## src/rtl/fb_pkg.sv

```systemverilog
// fb_pkg: frame-buffer mode encodings, port indices and the mode-to-port enable decode
package fb_pkg;

    typedef enum logic [4:0] {
        VIEW_FINDER         = 5'd0,
        AUTO_DETECTION_WAIT = 5'd2,
        BLUR_WAIT           = 5'd6,
        SHOW_TRANSFORMED    = 5'd31
    } fb_mode_e;

    localparam int PORT_DISP = 0;
    localparam int PORT_CAM  = 1;
    localparam int PORT_PROC = 2;

    // Bit k set means port k may touch the frame buffer in this mode
    function automatic logic [2:0] port_mask(input logic [4:0] mode);
        port_mask = {mode == AUTO_DETECTION_WAIT || mode == BLUR_WAIT || mode == SHOW_TRANSFORMED,
                     mode == VIEW_FINDER, 1'b1};
    endfunction

endpackage

```

## src/rtl/fb_read_tag_pipe.sv

```systemverilog
// fb_read_tag_pipe: one-hot read tag shift register aligning requester id with memory latency
module fb_read_tag_pipe #(
    parameter int DEPTH = 3
) (
    input  logic       clk,
    input  logic       reset,
    input  logic [2:0] tag_in,
    output logic [2:0] tag_out
);

    logic [DEPTH-1:0][2:0] stage;

    // Shift a tag in every cycle; reset drops everything in flight
    always_ff @(posedge clk or posedge reset)
        if (reset) stage <= '0;
        else stage <= {stage[DEPTH-2:0], tag_in};

    assign tag_out = stage[DEPTH-1];

endmodule

```

## src/rtl/fb_arbiter.sv

```systemverilog
// fb_arbiter: mode-aware three-port arbiter onto the single-port frame-buffer memory
module fb_arbiter
    import fb_pkg::*;
#(
    parameter int AW       = 19,
    parameter int DW       = 36,
    parameter int RD_LAT   = 2,
    parameter int MAX_HOLD = 15
) (
    input  logic            clk,
    input  logic            reset,
    input  logic [4:0]      state,
    input  logic [2:0]      req,
    input  logic [2:0]      we,
    input  logic [3*AW-1:0] addr,
    input  logic [3*DW-1:0] wdata,
    output logic [2:0]      gnt,
    output logic [2:0]      rvalid,
    output logic [DW-1:0]   rdata,
    output logic [AW-1:0]   mem_addr,
    output logic            mem_we,
    output logic [DW-1:0]   mem_wdata,
    input  logic [DW-1:0]   mem_rdata
);

    localparam int HW = $clog2(MAX_HOLD + 1);

    logic [2:0]    r;
    logic [2:0]    tag_out;
    logic [1:0]    gidx;
    logic [HW-1:0] hold;
    logic          pend;
    logic          ptr_proc;

    // Display wins unless it has starved a waiting enabled camera/processing request too long
    always_comb begin
        r    = req & port_mask(state);
        pend = r[PORT_CAM] | r[PORT_PROC];
        gnt  = (r[PORT_DISP] && !(pend && hold == HW'(MAX_HOLD))) ? 3'b001 :
               (r[PORT_CAM] && (!r[PORT_PROC] || !ptr_proc)) ? 3'b010 :
               r[PORT_PROC] ? 3'b100 : 3'b000;
        gidx = gnt[PORT_PROC] ? 2'd2 : gnt[PORT_CAM] ? 2'd1 : 2'd0;
    end

    // Hold counter and round-robin pointer between camera and processing ports
    always_ff @(posedge clk or posedge reset)
        if (reset) begin
            hold     <= '0;
            ptr_proc <= 1'b0;
        end else begin
            hold     <= (!pend || gnt[PORT_CAM] || gnt[PORT_PROC]) ? '0 :
                        (gnt[PORT_DISP] && hold != HW'(MAX_HOLD)) ? hold + 1'b1 : hold;
            ptr_proc <= gnt[PORT_CAM] ? 1'b1 : gnt[PORT_PROC] ? 1'b0 : ptr_proc;
        end

    // Register the granted command onto the memory pins; idle cycles never write
    always_ff @(posedge clk or posedge reset)
        if (reset) begin
            mem_we    <= 1'b0;
            mem_addr  <= '0;
            mem_wdata <= '0;
        end else begin
            mem_we <= |gnt && we[gidx];
            if (|gnt) begin
                mem_addr  <= addr[gidx*AW +: AW];
                mem_wdata <= wdata[gidx*DW +: DW];
            end
        end

    fb_read_tag_pipe #(.DEPTH(RD_LAT + 1)) u_tag_pipe (
        .clk     (clk),
        .reset   (reset),
        .tag_in  (gnt & ~we),
        .tag_out (tag_out)
    );

    // Capture returning memory data alongside the tag of the requester that issued the read
    always_ff @(posedge clk or posedge reset)
        if (reset) begin
            rvalid <= 3'b000;
            rdata  <= '0;
        end else begin
            rvalid <= tag_out;
            if (|tag_out) rdata <= mem_rdata;
        end

endmodule

```

## config.mk

```make
export PLATFORM = ihp-sg13g2
export DESIGN_NAME = fb_arbiter
export DESIGN_NICKNAME = d
export VERILOG_FILES = /design/src/rtl/fb_pkg.sv /design/src/rtl/fb_read_tag_pipe.sv /design/src/rtl/fb_arbiter.sv
export SDC_FILE = /design/constraint.sdc
export NUM_CORES = 1
export LEC_CHECK = 0
export BUFFER_PORTS_ARGS = -buffer_cell sg13g2_buf_2
export CAP_MARGIN = 10
export CORE_MARGIN = 20
export CORE_UTILIZATION = 40
export DETAILED_ROUTE_END_ITERATION = 16
export PLACE_DENSITY = 0.67
export SLEW_MARGIN = 0
export SYNTH_ARGS = -nofsm -noshare
export SYNTH_HDL_FRONTEND = slang
export SYNTH_HIERARCHICAL = 1
export SYNTH_SLANG_ARGS = --single-unit
```

## constraint.sdc

```tcl
create_clock -name clk -period 3.9 [get_ports clk]
set_input_delay 0.195 -clock clk [delete_from_list [all_inputs] [get_ports clk]]
set_output_delay 0.195 -clock clk [all_outputs]
set_load 0.005 [all_outputs]
```

==> results_dict.tcl, run 1 <==
set metrics [dict create \
    grt_max_degree 17 \
    powerDensity_nw_per_um2 215 \
    rows 41 \
    end_kind "flip-flop" \
    ys_seq_area_frac 0.511 \
    numCtsBuffers 17 \
    num_vias 5214 \
    grt_pass1_wl_um 39200 \
    cts_hold_buffers 0 \
    status "complete, but fails checks" \
    post_drt_wl_per_cell_um 29.6 \
    period_share 0.432 \
    drive_gt1_frac 0.361 \
    violations "max-fanout violations" \
    die-area_um2 40300 \
    clk_latency_ns 0.29 \
    leakage_nw 784 \
    rsz0062_at_grt "no" \
    ys_warn_count 4 \
    area_delta_synth_final_pct 33.2 \
    fin_util 0.555 \
    synth_area_leaders "dfrbpq_1 51%, mux2_1 16%, inv_1 6.0%" \
    cts_tree "built" \
    path_delay_family "buffers and inverters" \
    hold_viol_final 0 \
    grt_pass1_vias 5578 \
    skew_ns 0.00473 \
    syn_avg_cell_area_um2 18.3 \
    die_w_um 201 \
    synth_nets 779 \
    slowest_delay_ns 0.23 \
    path_common_cell "buf_1" \
    first_iter_violations 183 \
    cts_sinks 108 \
    wirelength_um 27400 \
    crit_arrival_ns 1.86 \
    io_pins 312 \
    nFillCells 1404 \
    grt_util_all_layers 0.0870 \
    place.port_buffers 311 \
    grt_overflow 0 \
    root_buffer "buf_8" \
    cts_buffer_depth 2 \
    place.gp.congestion 0.629 \
    relSlewSlack 0.743 \
    htreeDepth 4 \
    antenna_cells 0 \
    drv_cap 0 \
    cp-start-kind "flip-flop" \
    die_height_um 201 \
    tightest_slew_ns 0.643 \
    cts-resized-gates 0 \
    yosysTopAreaCellShare 0.511 \
    crit_path_cell_trace "nand4_1 -> nand2_2 -> o21ai_1 -> buf_1 -> buf_1 -> buf_1 -> a22oi_1 -> mux2_1" \
    crit_type "flip-flop to flip-flop" \
    drv_fanout 1 \
    final_common_cell "buf_2" \
    taps 0 \
    setup_tns_ns 0 \
    path_clk_slew_ns 0.03 \
    synth.distinct_cells 27 \
    core-area_um2 24800 \
    hold_path.class "primary input to flip-flop" \
    grt_antenna_before_repair 0 \
    start_util 0.417 \
    crit_path_max_fanout 8 \
    rrSetupSlack_ns 2.22 \
    cp_data_required_time_ns 4.07 \
    dp_hpwl_um 23600 \
    fin_nets 1138 \
    slowest_stage "dfrbpq_1" \
    fmax_mhz 594 \
    drv_slew 0 \
    synth_largest_area_cell "dfrbpq_1" \
    synth.cell_area_um2 10400 \
    viasPerCell 5.63 \
    drt-pass1-iter-count 4 \
    drc 0 \
    postSynthCellCount 565 \
    worst-path-buf-inv 3 \
    setup_viol 0 \
    fin_crit_ns 1.68 \
    postCtsSetupBuffers 0 \
    final_cell_mix "311 x buf_2, 118 x inv_1, 108 x dfrbpq_1" \
    ir_drop_v 0.00204 \
    ant_nets 0 \
    ys_ff_latch 108 \
]
-- synth_stat cells (all sizes together) --
cell    number
buf         51
a21oi        3
a21o         1
nor2         9
or3          1
nand3        2
dfrbpq     108
o21ai       57
mux2        91
xnor2        1
nor3         5
nand4       57
a221oi       1
xor2         1
a22oi       55
and2         1
and3         1
inv        115
nand2        5
-- area by class of cell --
type | count | area (µm²) | share of cell area
Timing Repair Buffer | 391 | 3400 | 0.247
Clock inverter | 4 | 21.8 | 0.00158
Multi-Input combinational cell | 291 | 3690 | 0.268
Clock buffer | 17 | 749 | 0.0544
Sequential cell | 108 | 5290 | 0.384
Inverter | 115 | 628 | 0.0455
-- logic make-up (layout without fill, tap and decap cells) --
| family | after synthesis | after routing | share of synthesized area |
|---|---|---|---|
| buf+inv | 166 | 527 | 0.132 |
| compound gates | 117 | 117 | 0.113 |
| flops | 108 | 108 | 0.511 |
| mux | 91 | 91 | 0.160 |
| simple gates | 81 | 81 | 0.0813 |
| xor+xnor | 2 | 2 | 0.00281 |
-- flip-flops by register name, indices dropped and copies added, names as in the netlist --
signal              flops
rvalid                  3
rdata                  36
mem_wdata              36
u_tag_pipe/tag_out      3
hold                    4
u_tag_pipe/stage        6
mem_we                  1
mem_addr               19
-- routing by layer --
metal | global-route usage | routed length [µm] | vias up
Metal1 | - | - | 2761
Metal4 | 0 | 302 | 2
Metal2 | 0.182 | 12200 | 2386
Metal5 | 0 | 10 | -
Metal3 | 0.167 | 14900 | 65
-- final timing paths --
path,from,end,cells after the start
max,hold[0],mem_wdata[25],8
min,we[1],u_tag_pipe/stage[1],2
max reg2reg,hold[0],mem_wdata[25],8
min reg2reg,u_tag_pipe/stage[3],u_tag_pipe/tag_out[0],0
max in group asynchronous,reset,mem_addr[1],6
min in group asynchronous,reset,u_tag_pipe/tag_out[2],2
-- report_power, final --
group | internal [W] | switching (W)
sequential | 0.00163 | 0.0000392
clock | 0.000616 | 0.000302
combinational | 0.000215 | 0.000162
total | 0.00246 | 0.000503
-- stage by stage --
step	setup slack, ns	area [µm²]	hold WS (ns)	instances	power, W
6_report	2.22	13800	0.0374	926	0.00297
3_3_place_gp	2.00	13000	0.185	905	0.00206
4_1_cts	2.18	13800	0.0368	926	0.00298
2_1_floorplan	1.79	10400	0.184	565	0.00185
5_1_grt	2.04	13800	0.0329	926	0.00306
3_5_place_dp	1.97	13000	0.184	905	0.00206
Note: power is estimated with default switching activity, not from simulation.
==> run 2, diff against run 1 <==
Settings changed: PLACE_DENSITY 0.67 to 0.7.
Clock period 3.9 ns to 1.4 ns, I/O delays scaled along.
==> run 2 against run 1 <==
The flow still finishes with violations (max-fanout violations). Core utilization up 3.7 points. Power rose to 2.9 times the previous value. Largest power group unchanged. Critical path depth down 1. Global-route usage up 1.4 points. First-iteration DRC count up 68%.
==> results_dict.tcl, run 2 (same netlist as run 1, synthesis figures left out) <==
set metrics [dict create \
    status "complete, but fails checks" \
    violations "max-fanout violations" \
    switchingPower_w 0.00153 \
    drv_cap 0 \
    metal2Wirelength_um 15100 \
    ir_drop_v 0.00952 \
    core-area_um2 24800 \
    wl_metal3_um 15300 \
    setup_tns_ns 0 \
    area_delta_synth_final_pct 41.9 \
    die-area_um2 40300 \
    setup_viol 0 \
    hold-path-cell-count 4 \
    p_sw_frac 0.181 \
    drv_fanout 1 \
    ant_nets 0 \
    fmax_mhz 786 \
    drt-pass1-iter-count 5 \
    end_kind "flip-flop" \
    r2r-start "hold[1]" \
    crit_arrival_ns 1.45 \
    cp_data_required_time_ns 1.58 \
    cts_buffer_depth 2 \
    rsz0062_at_grt "no" \
    grt_util_all_layers 0.101 \
    holdWs_ns 0.0542 \
    hold_end "mem_wdata[7]" \
    dp_hpwl_um 24400 \
    grt_overflow 0 \
    path_clk_slew_ns 0.03 \
    rrSetupSlack_ns 0.13 \
    cp-start-kind "flip-flop" \
    reg_top3 "mem_wdata x36, rdata x36, mem_addr x19" \
    cts-resized-gates 0 \
    post_drt_wl_per_cell_um 31.8 \
    cts_sinks 108 \
    numCtsBuffers 17 \
    reg2reg_to "mem_wdata[3]" \
    io_pins 312 \
    slowest_stage "dfrbpq_1" \
    place.gp.congestion 0.627 \
    antenna_cells 0 \
    die_w_um 201 \
    p_seq_frac 0.551 \
    p_int_w 0.00694 \
    routed.top_layer "Metal4" \
    htreeDepth 4 \
    rows 41 \
    wl_metal4_um 805 \
    leakage_nw 760 \
    die_height_um 201 \
    grt_max_degree 17 \
    final_cell_mix "322 x buf_2, 117 x inv_1, 108 x dfrbpq_1" \
    viasPerCell 5.75 \
    min_from "wdata[7]" \
    start_util 0.417 \
    hold_path.class "primary input to flip-flop" \
    placed_cell_area_um2 13200 \
    final_common_cell "buf_2" \
    grt_antenna_before_repair 0 \
    clk_latency_ns 0.30 \
    relSlewSlack 0.907 \
    hold_viol_final 0 \
    nFillCells 1267 \
    fin_crit_ns 1.27 \
    pwr-share-comb 0.139 \
    power_frac_clock 0.310 \
    cts_tree "built" \
    crit_path_cell_trace "nand4_1 -> nand2_2 -> o21ai_1 -> buf_1 -> buf_2 -> a22oi_1 -> mux2_1" \
    grt_pass1_vias 5869 \
    place.port_buffers 311 \
    reg2reg_depth 7 \
    slowest_delay_ns 0.22 \
    period_share 0.908 \
    powerDensity_nw_per_um2 577 \
    design_area_um2 14700 \
    taps 0 \
    wirelength_um 31200 \
    drive_gt1_frac 0.361 \
    drc 0 \
    root_buffer "buf_8" \
    tightest_slew_ns 0.233 \
    crit_type "flip-flop to flip-flop" \
    crit_path_max_fanout 7 \
    first_iter_violations 307 \
    num_vias 5652 \
    skew_ns 0.00950 \
    fin_nets 1195 \
    drv_slew 0 \
    grt_pass1_wl_um 44900 \
]
## run 2: cell count changes in the layout (fill, tap and decap cells not counted), sizes merged
cell	change
dlygate4sd3	+41
buf	+16
## run 2: timing repair
action | in CTS | in global routing
endpoints found under the setup margin | 0 | 22
hold buffers | 40 | 1
endpoints found under the hold margin | 40 | 1
setup buffers | 0 | 1
## run 2: worst max-delay path by stage
stage,startpoint,end,cells after the start,slack [ns]
floorplan,reset,hold[0],1,0.26
global placement,state[4],mem_wdata[17],8,0.13
detailed placement,hold[0],mem_wdata[8],7,0.09
CTS,hold[0],mem_wdata[14],7,0.09
global route,hold[0],mem_wdata[14],7,0.02
finish,hold[1],mem_wdata[3],7,0.13
## run 2: cell type report
| cell class | count | area (µm²) | share of cell area |
|---|---|---|---|
| flip-flops and latches | 108 | 5290 | 0.360 |
| repair buffers | 448 | 4310 | 0.293 |
| multi-input cells | 291 | 3690 | 0.251 |
| clock buffers | 17 | 749 | 0.0510 |
| inverters | 115 | 630 | 0.0429 |
| clock inverters | 4 | 21.8 | 0.00148 |
## run 2: worst max-delay path: cells and delay by family (launching register included)
kind / cells / cell delay, ns
simple gates: 2 / 0.27
buf+inv: 2 / 0.27
compound gates: 2 / 0.25
flops: 1 / 0.22
mux: 1 / 0.14
## run 2: routing by layer
| metal | up-vias | GRT usage |
|---|---|---|
| Metal4 | 0 | 0.00122 |
| Metal5 | - | 0 |
| Metal2 | 2609 | 0.234 |
| Metal1 | 2876 | - |
| Metal3 | 167 | 0.175 |
## run 2: through the flow
step,util,instances,power [W],setup WS (ns)
2_1_floorplan,-,565,0.00514,0.257
3_3_place_gp,0.533,920,0.00576,0.126
3_5_place_dp,0.533,920,0.00577,0.0865
4_1_cts,0.590,981,0.00846,0.0929
5_1_grt,0.591,983,0.00876,0.0166
6_report,0.591,983,0.00848,0.128
## run 2: power by group through the flow
| stage | Clock (W) | Sequential, W | Combinational (W) |
|---|---|---|---|
| finish | 0.00263 | 0.00467 | 0.00118 |
| global route | 0.00279 | 0.00470 | 0.00127 |
| CTS | 0.00264 | 0.00466 | 0.00116 |
| detailed placement | 0 | 0.00469 | 0.00108 |
| global placement | 0 | 0.00468 | 0.00108 |
| floorplan | 0 | 0.00468 | 0.000458 |
==> run 3, diff against run 2 <==
Settings changed: CORE_ASPECT_RATIO set to 1.25.
==> run 3 against run 2 <==
The run still ends with max-fanout violations unresolved. Die area increased by 0.20%. Sequential share of layout area fell by 0.053 points. Global-route usage decreased by 0.16 points. Worst hold slack better by 0.0051 ns. Core utilization down 0.17 points. First-iteration DRC count rose by 15%. Sequential power about the same. Largest cell class unchanged. Largest power group unchanged.
==> results_dict.tcl, run 3 (same netlist as run 1, synthesis figures left out) <==
set metrics [dict create \
    cp-start-kind "flip-flop" \
    cts-resized-gates 0 \
    drt-pass1-iter-count 5 \
    layoutNonFillerInstCount 982 \
    viasPerCell 5.58 \
    slowest_delay_ns 0.23 \
    drv_cap 0 \
    fmax_mhz 802 \
    clk_latency_ns 0.30 \
    grt_util_all_layers 0.0996 \
    setup_tns_ns 0 \
    fin_crit_ns 1.25 \
    die-area_um2 40400 \
    grt_pass1_vias 5748 \
    drive_gt1_frac 0.376 \
    period_share 0.891 \
    first_iter_violations 353 \
    relSlewSlack 0.822 \
    leakage_nw 769 \
    min_from "addr[10]" \
    cts_tree "built" \
    grt_max_degree 17 \
    taps 0 \
    cp_data_required_time_ns 1.57 \
    crit_path_max_fanout 8 \
    cts_buffer_depth 2 \
    numCtsBuffers 17 \
    post-place-ws_ns 0.0771 \
    root_buffer "buf_8" \
    p_sw_frac 0.174 \
    p_seq_frac 0.554 \
    place.gp.congestion 0.622 \
    num_vias 5477 \
    antenna_cells 0 \
    cts_sinks 108 \
    power_frac_clock 0.307 \
    die_height_um 220 \
    placed_cells 920 \
    dp_hpwl_um 24000 \
    drc 0 \
    core-area_um2 25000 \
    startpoint "hold[0]" \
    hold_path.class "primary input to flip-flop" \
    p_int_w 0.00695 \
    tightest_slew_ns 0.446 \
    wirelength_um 30100 \
    rows 46 \
    end_kind "flip-flop" \
    grt_overflow 0 \
    pwr-share-comb 0.139 \
    grt_pass1_wl_um 44000 \
    htreeDepth 4 \
    rsz0062_at_grt "no" \
    io_pins 312 \
    final_cell_mix "337 x buf_2, 117 x inv_1, 108 x dfrbpq_1" \
    place.port_buffers 311 \
    die_w_um 184 \
    reg_top3 "mem_wdata x36, rdata x36, mem_addr x19" \
    ir_drop_v 0.00697 \
    area_delta_synth_final_pct 42.2 \
    crit_path_cell_trace "nand4_1 -> nand2_2 -> buf_2 -> buf_1 -> a21oi_1 -> a221oi_1 -> nor3_1" \
    worst_slack_ns 0.153 \
    final_common_cell "buf_2" \
    start_util 0.415 \
    ant_nets 0 \
    crit_type "flip-flop to flip-flop" \
    slowest_stage "dfrbpq_1" \
    setup_viol 0 \
    drv_fanout 1 \
    powerDensity_nw_per_um2 572 \
    path_clk_slew_ns 0.03 \
    hold_viol_final 0 \
    post_drt_wl_per_cell_um 30.6 \
    status "complete, but fails checks" \
    fin_nets 1194 \
    skew_ns 0.00497 \
    fin_util 0.590 \
    r2r-start "hold[0]" \
    drv_slew 0 \
    switchingPower_w 0.00146 \
    violations "max-fanout violations" \
    grt_antenna_before_repair 0 \
    crit_arrival_ns 1.42 \
    total_power_w 0.00842 \
]
-- run 3: worst paths after layout --
kind                                               to  slack, ns  cells past startpoint
worst max-delay path                           mem_we       0.15                      7
worst min register to register  u_tag_pipe/tag_out[0]       0.19                      0
worst max register to register                 mem_we       0.15                      7
worst min-delay path                     mem_addr[10]       0.06                      4
max in group asynchronous                   rdata[29]       0.38                      5
min in group asynchronous       u_tag_pipe/tag_out[0]       0.38                      3
-- run 3: final cells by class --
| type | count | area [µm²] |
|---|---|---|
| fill | 1267 | 10200 |
| sequential | 108 | 5290 |
| timing repair buffer | 447 | 4320 |
| multi-input combinational | 291 | 3700 |
| clock buffer | 17 | 749 |
| inverter | 115 | 630 |
| clock inverter | 4 | 21.8 |
-- run 3: stage by stage --
step           cell area, µm²  hold WS (ns)
3_3_place_gp            13300         0.184
5_1_grt                 14700        0.0355
3_5_place_dp            13300         0.184
4_1_cts                 14700        0.0368
6_report                14700        0.0593
2_1_floorplan           10400         0.126
-- run 3: what timing repair did --
item	4_1_cts	5_1_grt
setup buffers	0	0
hold buffers	41	0
hold endpoints to repair	43	0
endpoints found under the setup margin	0	3
-- run 3: power groups by stage --
stage               clock network (W)  registers [W]  logic (W)
floorplan                           0        0.00468   0.000458
global placement                    0        0.00468    0.00108
detailed placement                  0        0.00469    0.00109
CTS                           0.00262        0.00466    0.00117
global route                  0.00273        0.00469    0.00127
finish                        0.00258        0.00467    0.00117
-- run 3: worst max-delay path, delay by kind of cell (launching register included) --
kind                   cells  cell delay, ns
AO/OA/AOI/OAI              2            0.21
buffers and inverters      2            0.35
flip-flops                 1            0.23
AND/OR/NAND/NOR            3            0.34
-- run 3: layer usage --
layer / GRT usage / wire length (µm)
Metal2: 0.238 / 14700
Metal3: 0.166 / 14600
Metal4: 0.00223 / 812
Metal5: 0 / 0
